==> src/rtl/mac_pkg.sv <==
// Shared definitions for the dot-product accumulator slice: default widths,
// FSM state encoding and the valid/ready beat helper.
package mac_pkg;

  localparam int PROD_W_DEF = 64;
  localparam int ACC_W_DEF  = 72;
  localparam int LEN_W_DEF  = 8;

  typedef enum logic [1:0] {
    IDLE  = 2'd0,
    ACCUM = 2'd1,
    DONE  = 2'd2
  } mac_state_e;

  // A transfer happens on a cycle where both sides of a handshake agree.
  localparam logic BEAT_ON  = 1'b1;
  localparam logic BEAT_OFF = 1'b0;

  function automatic logic hs_beat(input logic valid, input logic ready);
    return (valid && ready) ? BEAT_ON : BEAT_OFF;
  endfunction

endpackage

==> src/rtl/mac_acc_add.sv <==
// Combinational accumulator adder: acc + zero-extended prod, with carry-out.
// Build option MAC_ACC_SATURATE_EN: when defined, a carry-out clamps the
// result to all-ones; otherwise the result wraps modulo 2^ACC_W.
module mac_acc_add
  import mac_pkg::*;
#(
  parameter int PROD_W = PROD_W_DEF,
  parameter int ACC_W  = ACC_W_DEF
) (
  input  logic [ACC_W-1:0]  acc,
  input  logic [PROD_W-1:0] prod,
  output logic [ACC_W-1:0]  next_acc,
  output logic              carry
);

  logic [ACC_W:0] sum_ext;

  // One extra bit catches the carry; an all-ones accumulator re-carries on any
  // nonzero product, so saturation persists for the rest of the reduction.
  always_comb begin
    sum_ext = {1'b0, acc} + {{(ACC_W - PROD_W + 1){1'b0}}, prod};
    carry   = sum_ext[ACC_W];
`ifdef MAC_ACC_SATURATE_EN
    next_acc = carry ? {ACC_W{1'b1}} : sum_ext[ACC_W-1:0];
`else
    next_acc = sum_ext[ACC_W-1:0];
`endif
  end

endmodule

==> src/rtl/mac_dot_accumulator.sv <==
// Dot-product reduction stage: sums a programmed number of products taken over
// a valid/ready input and presents the result on a registered valid/ready
// output with a sticky overflow flag.
// Build option MAC_ACC_SATURATE_EN selects saturating instead of wrapping
// accumulation (see mac_acc_add); handshake timing is the same either way.
module mac_dot_accumulator
  import mac_pkg::*;
#(
  parameter int PROD_W = PROD_W_DEF,
  parameter int ACC_W  = ACC_W_DEF,
  parameter int LEN_W  = LEN_W_DEF
) (
  input  logic              clk,
  input  logic              rst_n,
  input  logic              start,
  input  logic [LEN_W-1:0]  cfg_len,
  input  logic              in_valid,
  output logic              in_ready,
  input  logic [PROD_W-1:0] in_prod,
  output logic              out_valid,
  input  logic              out_ready,
  output logic [ACC_W-1:0]  out_acc,
  output logic [LEN_W-1:0]  out_count,
  output logic              overflow,
  output logic              busy
);

  mac_state_e       state_q, state_d;
  logic [LEN_W-1:0] len_q, len_d;
  logic [ACC_W-1:0] acc_q, acc_d;
  logic [LEN_W-1:0] count_q, count_d;
  logic             ovf_q, ovf_d;
  logic             in_ready_q, in_ready_d;
  logic             out_valid_q, out_valid_d;
  logic             busy_q, busy_d;

  logic [ACC_W-1:0] add_acc;
  logic             add_carry;
  logic [LEN_W-1:0] count_inc;

  mac_acc_add #(
    .PROD_W (PROD_W),
    .ACC_W  (ACC_W)
  ) u_add (
    .acc      (acc_q),
    .prod     (in_prod),
    .next_acc (add_acc),
    .carry    (add_carry)
  );

  assign count_inc = count_q + 1'b1;

  // Next-state and output-register logic; everything holds unless a case acts.
  always_comb begin
    state_d     = state_q;
    len_d       = len_q;
    acc_d       = acc_q;
    count_d     = count_q;
    ovf_d       = ovf_q;
    in_ready_d  = in_ready_q;
    out_valid_d = out_valid_q;
    busy_d      = busy_q;
    unique case (state_q)
      IDLE: begin
        if (start) begin
          len_d   = cfg_len;
          acc_d   = '0;
          count_d = '0;
          ovf_d   = 1'b0;
          busy_d  = 1'b1;
          if (cfg_len == '0) begin
            state_d     = DONE;
            out_valid_d = 1'b1;
          end else begin
            state_d    = ACCUM;
            in_ready_d = 1'b1;
          end
        end
      end
      ACCUM: begin
        if (hs_beat(in_valid, in_ready_q)) begin
          acc_d   = add_acc;
          count_d = count_inc;
          ovf_d   = ovf_q | add_carry;
          if (count_inc == len_q) begin
            state_d     = DONE;
            in_ready_d  = 1'b0;
            out_valid_d = 1'b1;
          end
        end
      end
      DONE: begin
        if (hs_beat(out_valid_q, out_ready)) begin
          state_d     = IDLE;
          out_valid_d = 1'b0;
          busy_d      = 1'b0;
        end
      end
      default: begin
        state_d     = IDLE;
        in_ready_d  = 1'b0;
        out_valid_d = 1'b0;
        busy_d      = 1'b0;
      end
    endcase
  end

  // State and output registers; reset discards any partial reduction.
  always_ff @(posedge clk or negedge rst_n) begin
    if (!rst_n) begin
      state_q     <= IDLE;
      len_q       <= '0;
      acc_q       <= '0;
      count_q     <= '0;
      ovf_q       <= 1'b0;
      in_ready_q  <= 1'b0;
      out_valid_q <= 1'b0;
      busy_q      <= 1'b0;
    end else begin
      state_q     <= state_d;
      len_q       <= len_d;
      acc_q       <= acc_d;
      count_q     <= count_d;
      ovf_q       <= ovf_d;
      in_ready_q  <= in_ready_d;
      out_valid_q <= out_valid_d;
      busy_q      <= busy_d;
    end
  end

  assign in_ready  = in_ready_q;
  assign out_valid = out_valid_q;
  assign out_acc   = acc_q;
  assign out_count = count_q;
  assign overflow  = ovf_q;
  assign busy      = busy_q;

endmodule

==> config.mk <==
export PLATFORM = ihp-sg13g2
export DESIGN_NAME = mac_dot_accumulator
export DESIGN_NICKNAME = d
export VERILOG_FILES = /design/src/rtl/mac_pkg.sv /design/src/rtl/mac_acc_add.sv /design/src/rtl/mac_dot_accumulator.sv
export SDC_FILE = /design/constraint.sdc
export NUM_CORES = 1
export LEC_CHECK = 0
export ABC_CLOCK_PERIOD_IN_PS = 2700
export BUFFER_PORTS_ARGS = -buffer_cell sg13g2_buf_2
export CAP_MARGIN = 5
export CELL_PAD_IN_SITES_DETAIL_PLACEMENT = 1
export CELL_PAD_IN_SITES_GLOBAL_PLACEMENT = 1
export CORE_MARGIN = 30
export CORE_UTILIZATION = 30
export DETAILED_ROUTE_END_ITERATION = 16
export HOLD_SLACK_MARGIN = 0.12
export PLACE_DENSITY_LB_ADDON = 0.1
export SLEW_MARGIN = 30
export SYNTH_ARGS = -nofsm -noshare
export SYNTH_HDL_FRONTEND = slang
export SYNTH_SLANG_ARGS = --single-unit
==> constraint.sdc <==
create_clock -name clk -period 2.7 [get_ports clk]
set_input_delay 0.54 -clock clk [delete_from_list [all_inputs] [get_ports clk]]
set_output_delay 0.54 -clock clk [all_outputs]
set_load 0.02 [all_outputs]
==> results of run 1 <==
==> per-stage QoR <==
step | hold slack, ns | TNS, ns | cell area, µm²
CTS | 0.295 | 0 | 19200
global placement | 0.283 | -0.0121 | 18500
floorplan | 0.307 | 0 | 17300
global route | 0.309 | 0 | 19200
finish | 0.294 | 0 | 19200
detailed placement | 0.287 | -0.00240 | 18500
==> worst min-delay path, stage by stage, from the launching register on <==
cell      delay [ns]
dfrbpq_1        0.18
inv_1           0.03
a21oi_1         0.05
==> logic make-up (layout without fill, tap and decap cells) <==
kind of cell | Yosys count | in the layout | share of synthesized area
and+or+nand+nor | 551 | 551 | 0.282
muxes | 18 | 18 | 0.0189
buffers and inverters | 203 | 374 | 0.0949
xor gates and xnor gates | 123 | 123 | 0.103
DFF | 94 | 94 | 0.267
AOI/OAI and AO/OA | 396 | 396 | 0.234
==> sequential cells by signal, summed over array words and instances (netlist names) <==
signal	cells
out_acc	72
len_q	8
out_count	8
state_q	2
busy	1
in_ready	1
out_valid	1
overflow	1
==> Yosys cell counts (21+ instances only) <==
cell type and n:
nor3_1 25, or2_1 41, and2_1 56, buf_1 101, dfrbpq_1 94, xnor2_1 62, a221oi_1 31, nor2_1 129
xor2_1 61, nor2b_1 26, a21oi_1 99, inv_1 59, o21ai_1 174, nand3_1 38, a21o_1 57, a22oi_1 32
nand2_1 119, nand4_1 21
==> final timing paths <==
| check | startpoint | to | slack [ns] | cells after the start |
|---|---|---|---|---|
| worst max-delay path | in_prod[1] | out_acc[43] | 0.31 | 14 |
| worst max register to register | out_acc[1] | out_acc[43] | 0.37 | 13 |
| max in group asynchronous | rst_n | out_acc[4] | 1.48 | 4 |
| min in group asynchronous | rst_n | state_q[0] | 0.53 | 1 |
| worst min-delay path | overflow | overflow | 0.29 | 2 |
| worst min register to register | overflow | overflow | 0.29 | 2 |
==> report_power, final <==
part | switching, mW | internal (mW)
sequential | 0.531 | 2.71
combinational | 2.87 | 1.97
clock | 0.482 | 0.890
==> cell type report <==
cell class / count / area, µm²
multi-input combinational: 1088 / 11000
timing repair buffer: 296 / 2510
inverter: 59 / 321
clock inverter: 2 / 10.9
clock buffer: 17 / 749
fill: 4340 / 37800
sequential: 94 / 4600
==> routing by layer <==
layer	vias up	share of wire	track usage
Metal5	-	0	0
Metal4	0	0.012	0.0000948
Metal3	91	0.45	0.118
Metal2	4566	0.53	0.172
Metal1	5144	-	-
==> run metrics, run 1 <==
Final ANT Viol Nets 0; Root Buffer buf_8; vias in the first global route 10.6k; min cycle time layout 2.39 ns; Clock Pin Slew Worst Setup and Hold Paths 0.03 ns; largest net degree at the start of global routing 17; most used cell, CP a21oi_1; unique cell type count in the Yosys netlist 37; Synth top area share 0.267; Max Cap Viol 0; status complete, but fails checks; CP arrival 2.57 ns; endpoints failing setup 0; Starting Density 0.303; Metal2 WL 26400 µm; Post-Place Cells 1537; final worst slack 0.308 ns; WP buf/inv 2; non-filler cells, final 1556; delay-heaviest family, CP compound AO/OA/AOI/OAI gates; post-place setup slack -0.00240 ns; total power 9.45 mW; Final Max Tran Viols 0; min-delay worst type flop to flop; PortBufs 160; PwrDens 492 mW/mm²; DRC viols 0; vias after detailed routing 9801; Primary FF master, synth dfrbpq_1; synthesized cell area 0.0173 mm²; Clk Latency, worst-skew pair 0.31 ns; CP max-delay cell or4_2; synthesized area per cell 12.5 µm²; layout cell share with drive strength beyond 1 0.132; Max clock buf depth 2; clk sinks 94; Util after Layout 0.337; max-fanout violation count 1; leakage 2300 nW; RSZ-0062 raised after global routing false; commonest non-fill, non-tap cell in the layout o21ai_1; headroom to the max-slew limit 0.820; final hold vios 0; Clock Skews 0.00593 ns; GPL Wtd Cong 0.503; cell row count 63; Critical Path Sink Type flop; worst-margin pin slew 0.452 ns; Synth warnings 1; post-synthesis register bit count 94; Total GRT Usage 0.0714; antenna violations before repair 0; Seq/Total Area, Yosys 0.267; post-synth net total 1462; Area contributors post-synth dfrbpq_1, o21ai_1, nor2_1; worst IR drop on VDD 6400 µV; core area 0.0570 mm²; CP Class primary input to flop; slowest cell delay on critical path 0.29 ns; WL final 49400 µm; Die Area 0.0899 mm²; Cells after Synth 1385; DIE WIDTH 300 µm; Crit path required time 2.88 ns; P&R area growth vs syn 11.3%; fmax 418 MHz; Tcrit/Tclk final 0.886; Initial DRC Count 418; DR pass1 iterations 4; # diodes 0; WL Metal3 22400 µm; IO Pins 161; number of hold buffers added after CTS 0; Num CTS Buffers 17; global-route wire length before repair 74500 µm; H-tree levels 4; Vias/cell 6.30; Synth area leader dfrbpq_1; failing checks max-fanout violations; buffer count from post-CTS setup fixing 0; largest fanout on the critical path 4; CP Cell Sequence buf_2 -> a22oi_1 -> or4_2 -> a221oi_1 -> a221oi_1 -> nor4_1 -> a21oi_1 -> buf_1 -> a21oi_1 -> a21o_1 -> a21oi_1 -> xnor2_1 -> o21ai_1 -> nor2b_1; chip height 300 µm; commonest non-fill, non-tap cells in the layout o21ai_1, buf_2, nor2_1; Critical Path Source Type primary input; Metal4 wire length 603 µm; CTS tree done; WL per Instance 31.8 µm; gr ovfl total 0; HPWL reported at the end of detailed placement 40800 µm; number of nets in the layout 1633; Tap Cells 0; Post-CTS Resized 0
Power figures use the tool's default switching activity.
==> run 2: changes to the inputs <==
- BUFFER_PORTS_ARGS: -buffer_cell sg13g2_buf_2 -> not set
- CTS_CLUSTER_SIZE: not set -> 6
- DONT_BUFFER_PORTS: not set -> 1
==> run metrics, run 2 (same netlist as run 1, synthesis figures left out) <==
DRC viols 0 (unchanged); number of hold buffers added after CTS 0 (unchanged); headroom to the max-slew limit 0.812 (-0.00747); CP Class flop to flop; core area 0.0570 mm² (unchanged); Vias/cell 6.77 (+7.5%); # diodes 0 (unchanged); Starting Density 0.303 (unchanged); min cycle time layout 2.39 ns (+0.00111 ns); min-delay worst type flop to flop; worst IR drop on VDD 9210 µV (+44%); status complete, but fails checks; number of nets in the layout 1430 (-12%); Clock Skews 0.00813 ns (+0.00220 ns); DIE WIDTH 300 µm (unchanged); CP arrival 2.58 ns (about the same); DR pass1 iterations 4 (unchanged); chip height 300 µm (unchanged); max reg flops 72 (unchanged); slowest cell delay on critical path 0.30 ns (about the same); global-route wire length before repair 72200 µm (-3.1%); layout cell share with drive strength beyond 1 0.0288 (-0.103); Crit path required time 2.88 ns (about the same); gr ovfl total 0 (unchanged); Root Buffer buf_8; PortBufs 0 (-100%); commonest non-fill, non-tap cell in the layout o21ai_1; Max Cap Viol 0 (unchanged); CP max-delay cell or4_2; fmax 418 MHz (about the same); Final Max Tran Viols 0 (unchanged); WL final 48500 µm (-1.9%); CP Cell Sequence a22oi_1 -> or4_2 -> a21o_1 -> a221oi_1 -> or3_1 -> a21oi_1 -> buf_2 -> a22oi_1 -> a21o_1 -> a221oi_1 -> xnor2_1 -> a22oi_1 -> o21ai_1; Die Area 0.0899 mm² (unchanged); max-fanout violation count 1 (unchanged); commonest non-fill, non-tap cells in the layout o21ai_1, nor2_1, nand2_1; IO Pins 161 (unchanged); setup TNS 0 ns (unchanged); Tcrit/Tclk final 0.886 (about the same); Max clock buf depth 2 (unchanged); GPL Wtd Cong 0.506 (+0.66%); Final ANT Viol Nets 0 (unchanged); vias in the first global route 9616 (-9.5%); Tap Cells 0 (unchanged); Num CTS Buffers 17 (unchanged); Critical Path Source Type flop; Total GRT Usage 0.0703 (-0.00117); failing checks max-fanout violations; Post-CTS Resized 0 (unchanged); hold_ws 0.321 ns (+0.0269 ns); RSZ-0062 raised after global routing false; buffer count from post-CTS setup fixing 0 (unchanged); CTS tree done; cell row count 63 (unchanged); leakage 2420 nW (+5.2%); worst-margin pin slew 0.471 ns (+0.0187 ns); delay-heaviest family, CP compound AO/OA/AOI/OAI gates; largest net degree at the start of global routing 95 (+78); PwrDens 516 mW/mm² (+4.9%); antenna violations before repair 0 (unchanged); final hold vios 0 (unchanged); H-tree levels 4 (unchanged); vias after detailed routing 9163 (-6.5%); clk sinks 94 (unchanged); Initial DRC Count 419 (+0.24%); P&R area growth vs syn 0.767%; Critical Path Sink Type flop; Clk Latency, worst-skew pair 0.31 ns (about the same); Clock Pin Slew Worst Setup and Hold Paths 0.03 ns (about the same); most used cell, CP a22oi_1; WL per Instance 35.8 µm (+13%); WP buf/inv 1 (-1); endpoints failing setup 0 (unchanged); largest fanout on the critical path 8 (+4); HPWL reported at the end of detailed placement 38800 µm (-4.9%)
## run 2: area by class of cell
class,instances,area [µm²]
flip-flops and latches,94,4600
clock buffers,17,749
clock inverters,2,10.9
repair buffers,93,689
inverters,59,321
multi-input cells,1088,11000
fillers,4295,39600
## run 2: per-layer routing
| layer | routed length [µm] | track usage |
|---|---|---|
| Metal2 | 26300 | 0.171 |
| Metal3 | 21900 | 0.115 |
| Metal4 | 325 | 0 |
| Metal5 | 0 | 0 |
## run 2: metrics by stage
stage | utilization | setup WS (ns) | total power, mW | instance area [µm²] | instances
after floorplan | - | 0.471 | 6.67 | 17300 | 1385
after global placement | 0.292 | 0.0883 | 7.63 | 16600 | 1334
after detailed placement | 0.292 | 0.0356 | 7.70 | 16600 | 1334
after CTS | 0.305 | 0.207 | 9.14 | 17400 | 1353
after global routing | 0.305 | 0.0207 | 9.75 | 17400 | 1353
final | 0.305 | 0.307 | 8.98 | 17400 | 1353
## run 2: path summary, 6_finish.rpt
kind | start | endpoint | slack (ns) | cells past startpoint
min in group asynchronous | rst_n | out_acc[69] | 0.35 | 0
hold reg to reg | out_acc[56] | out_acc[56] | 0.32 | 1
max in group asynchronous | rst_n | out_acc[10] | 2.27 | 0
setup / recovery | out_acc[1] | out_acc[41] | 0.31 | 13
setup reg to reg | out_acc[1] | out_acc[41] | 0.31 | 13
hold / removal | out_acc[56] | out_acc[56] | 0.32 | 1
## run 2: where the power goes
part / total [mW] / internal, mW / switching (mW)
logic: 4.10 / 1.66 / 2.43
registers: 3.50 / 2.71 / 0.783
clock network: 1.39 / 0.891 / 0.499
total: 8.98 / 5.26 / 3.72
==> run 3: changes to the inputs <==
- CELL_PAD_IN_SITES_DETAIL_PLACEMENT: 1 -> 2
- CELL_PAD_IN_SITES_GLOBAL_PLACEMENT: 1 -> 2
==> run metrics, run 3 (same netlist as run 1, synthesis figures left out) <==
hold wc startpoint len_q[3]; Critical Path Sink Type flop; Total GRT Usage 0.0734 (+0.00319); Critical R2R Launch out_acc[1]; Starting Density 0.303 (unchanged); cell row count 63 (unchanged); WL per Instance 37.4 µm (+4.2%); Tap Cells 0 (unchanged); Max Cap Viol 0 (unchanged); number of hold buffers added after CTS 0 (unchanged); Root Buffer buf_8; Post-CTS Resized 0 (unchanged); Worst Hold Depth 1 (unchanged); fmax 413 MHz (-1.2%); Die Area 0.0899 mm² (unchanged); vias in the first global route 10.1k (+4.6%); largest fanout on the critical path 5 (-3); Critical Path Source Type flop; # diodes 0 (unchanged); worst IR drop on VDD 14600 µV (+59%); max reg flops 72 (unchanged); chip height 300 µm (unchanged); GPL Wtd Cong 0.507 (+0.14%); status complete, but fails checks; Initial DRC Count 346 (-17%); DR pass1 iterations 4 (unchanged); CP Class flop to flop; buffer count from post-CTS setup fixing 0 (unchanged); min cycle time layout 2.42 ns (+0.0283 ns); DIE WIDTH 300 µm (unchanged); Max clock buf depth 2 (unchanged); clk sinks 94 (unchanged); Clock Skews 0.0103 ns (+0.00222 ns); DRC viols 0 (unchanged); Final Max Tran Viols 0 (unchanged); core area 0.0570 mm² (unchanged); antenna violations before repair 0 (unchanged); min-delay worst type flop to flop; CTS tree done; total power 9.06 mW (+0.84%); Final ANT Viol Nets 0 (unchanged); leakage 2500 nW (+3.3%); P&R area growth vs syn 0.694% (about the same); worst-margin pin slew 0.491 ns (+0.0203 ns); RSZ-0062 raised after global routing false; headroom to the max-slew limit 0.804 (-0.00808); R2R depth 12 (-1); commonest non-fill, non-tap cells in the layout o21ai_1, nor2_1, nand2_1; CP arrival 2.61 ns (+0.03 ns); Multi-input gate area 0.0110 mm² (unchanged); FILL cells 4165 (-3.0%); PwrDens 521 mW/mm² (+0.91%); hold_ws 0.330 ns (+0.00988 ns); Num CTS Buffers 17 (unchanged); number of nets in the layout 1430 (unchanged); endpoints failing setup 0 (unchanged); commonest non-fill, non-tap cell in the layout o21ai_1; HPWL reported at the end of detailed placement 40600 µm (+4.5%); Tcrit/Tclk final 0.897 (+0.0105); setup TNS 0 ns (unchanged); final hold vios 0 (unchanged); failing checks max-fanout violations; Clk Latency, worst-skew pair 0.31 ns (about the same); WL final 50600 µm (+4.2%); Crit path required time 2.89 ns (about the same); vias after detailed routing 9101 (-0.68%); global-route wire length before repair 75600 µm (+4.8%); gr ovfl total 0 (unchanged); H-tree levels 4 (unchanged); Clock Pin Slew Worst Setup and Hold Paths 0.03 ns (about the same); CP startpoint out_acc[1]; IO Pins 161 (unchanged); largest net degree at the start of global routing 95 (unchanged); Vias/cell 6.73 (-0.68%); register area 0.00460 mm² (unchanged); PortBufs 0 (unchanged); max-fanout violation count 1 (unchanged); layout cell share with drive strength beyond 1 0.0237 (-0.00517)
run 3: critical path, stage by stage (launching register included):
cell	delay, ns
dfrbpq_1	0.28
a22oi_1	0.17
or4_2	0.32
a221oi_1	0.17
a221oi_1	0.09
nor4_1	0.24
a21oi_1	0.15
a21oi_1	0.21
a21o_1	0.24
a21oi_1	0.11
xnor2_1	0.13
o21ai_1	0.09
nor2b_1	0.10
run 3: area by class of cell:
class / instances / area share
timing repair buffer: 93 / 0.0389
inverter: 59 / 0.0185
clock buffer: 17 / 0.0431
clock inverter: 2 / 0.000626
multi-input combinational: 1088 / 0.634
sequential: 94 / 0.265
run 3: final timing paths:
kind / endpoint / slack, ns
min in group asynchronous: out_acc[70] / 0.34
worst min-delay path: len_q[3] / 0.33
max in group asynchronous: out_acc[37] / 2.30
worst max register to register: out_acc[43] / 0.28
worst min register to register: len_q[3] / 0.33
worst max-delay path: out_acc[43] / 0.28
run 3: through the flow:
step	instances	worst slack [ns]	utilization	area (µm²)
finish	1353	0.278	0.305	17400
global route	1353	0.00820	0.305	17400
CTS	1353	0.244	0.305	17400
detailed placement	1334	0.0848	0.291	16600
global placement	1334	0.0860	0.291	16600
floorplan	1385	0.471	-	17300
run 3: where the power goes:
group / switching [mW] / internal [mW] / total (mW)
Sequential: 0.806 / 2.71 / 3.52
Combinational: 2.48 / 1.65 / 4.14
Clock: 0.508 / 0.891 / 1.40
Total: 3.80 / 5.26 / 9.06
run 3: per-layer routing:
layer / vias to the layer above / track usage / wire length [µm]
Metal2: 4326 / 0.176 / 27200
Metal3: 48 / 0.122 / 23000
Metal5: - / 0 / 0
Metal4: 0 / 0 / 271
Metal1: 4727 / - / -
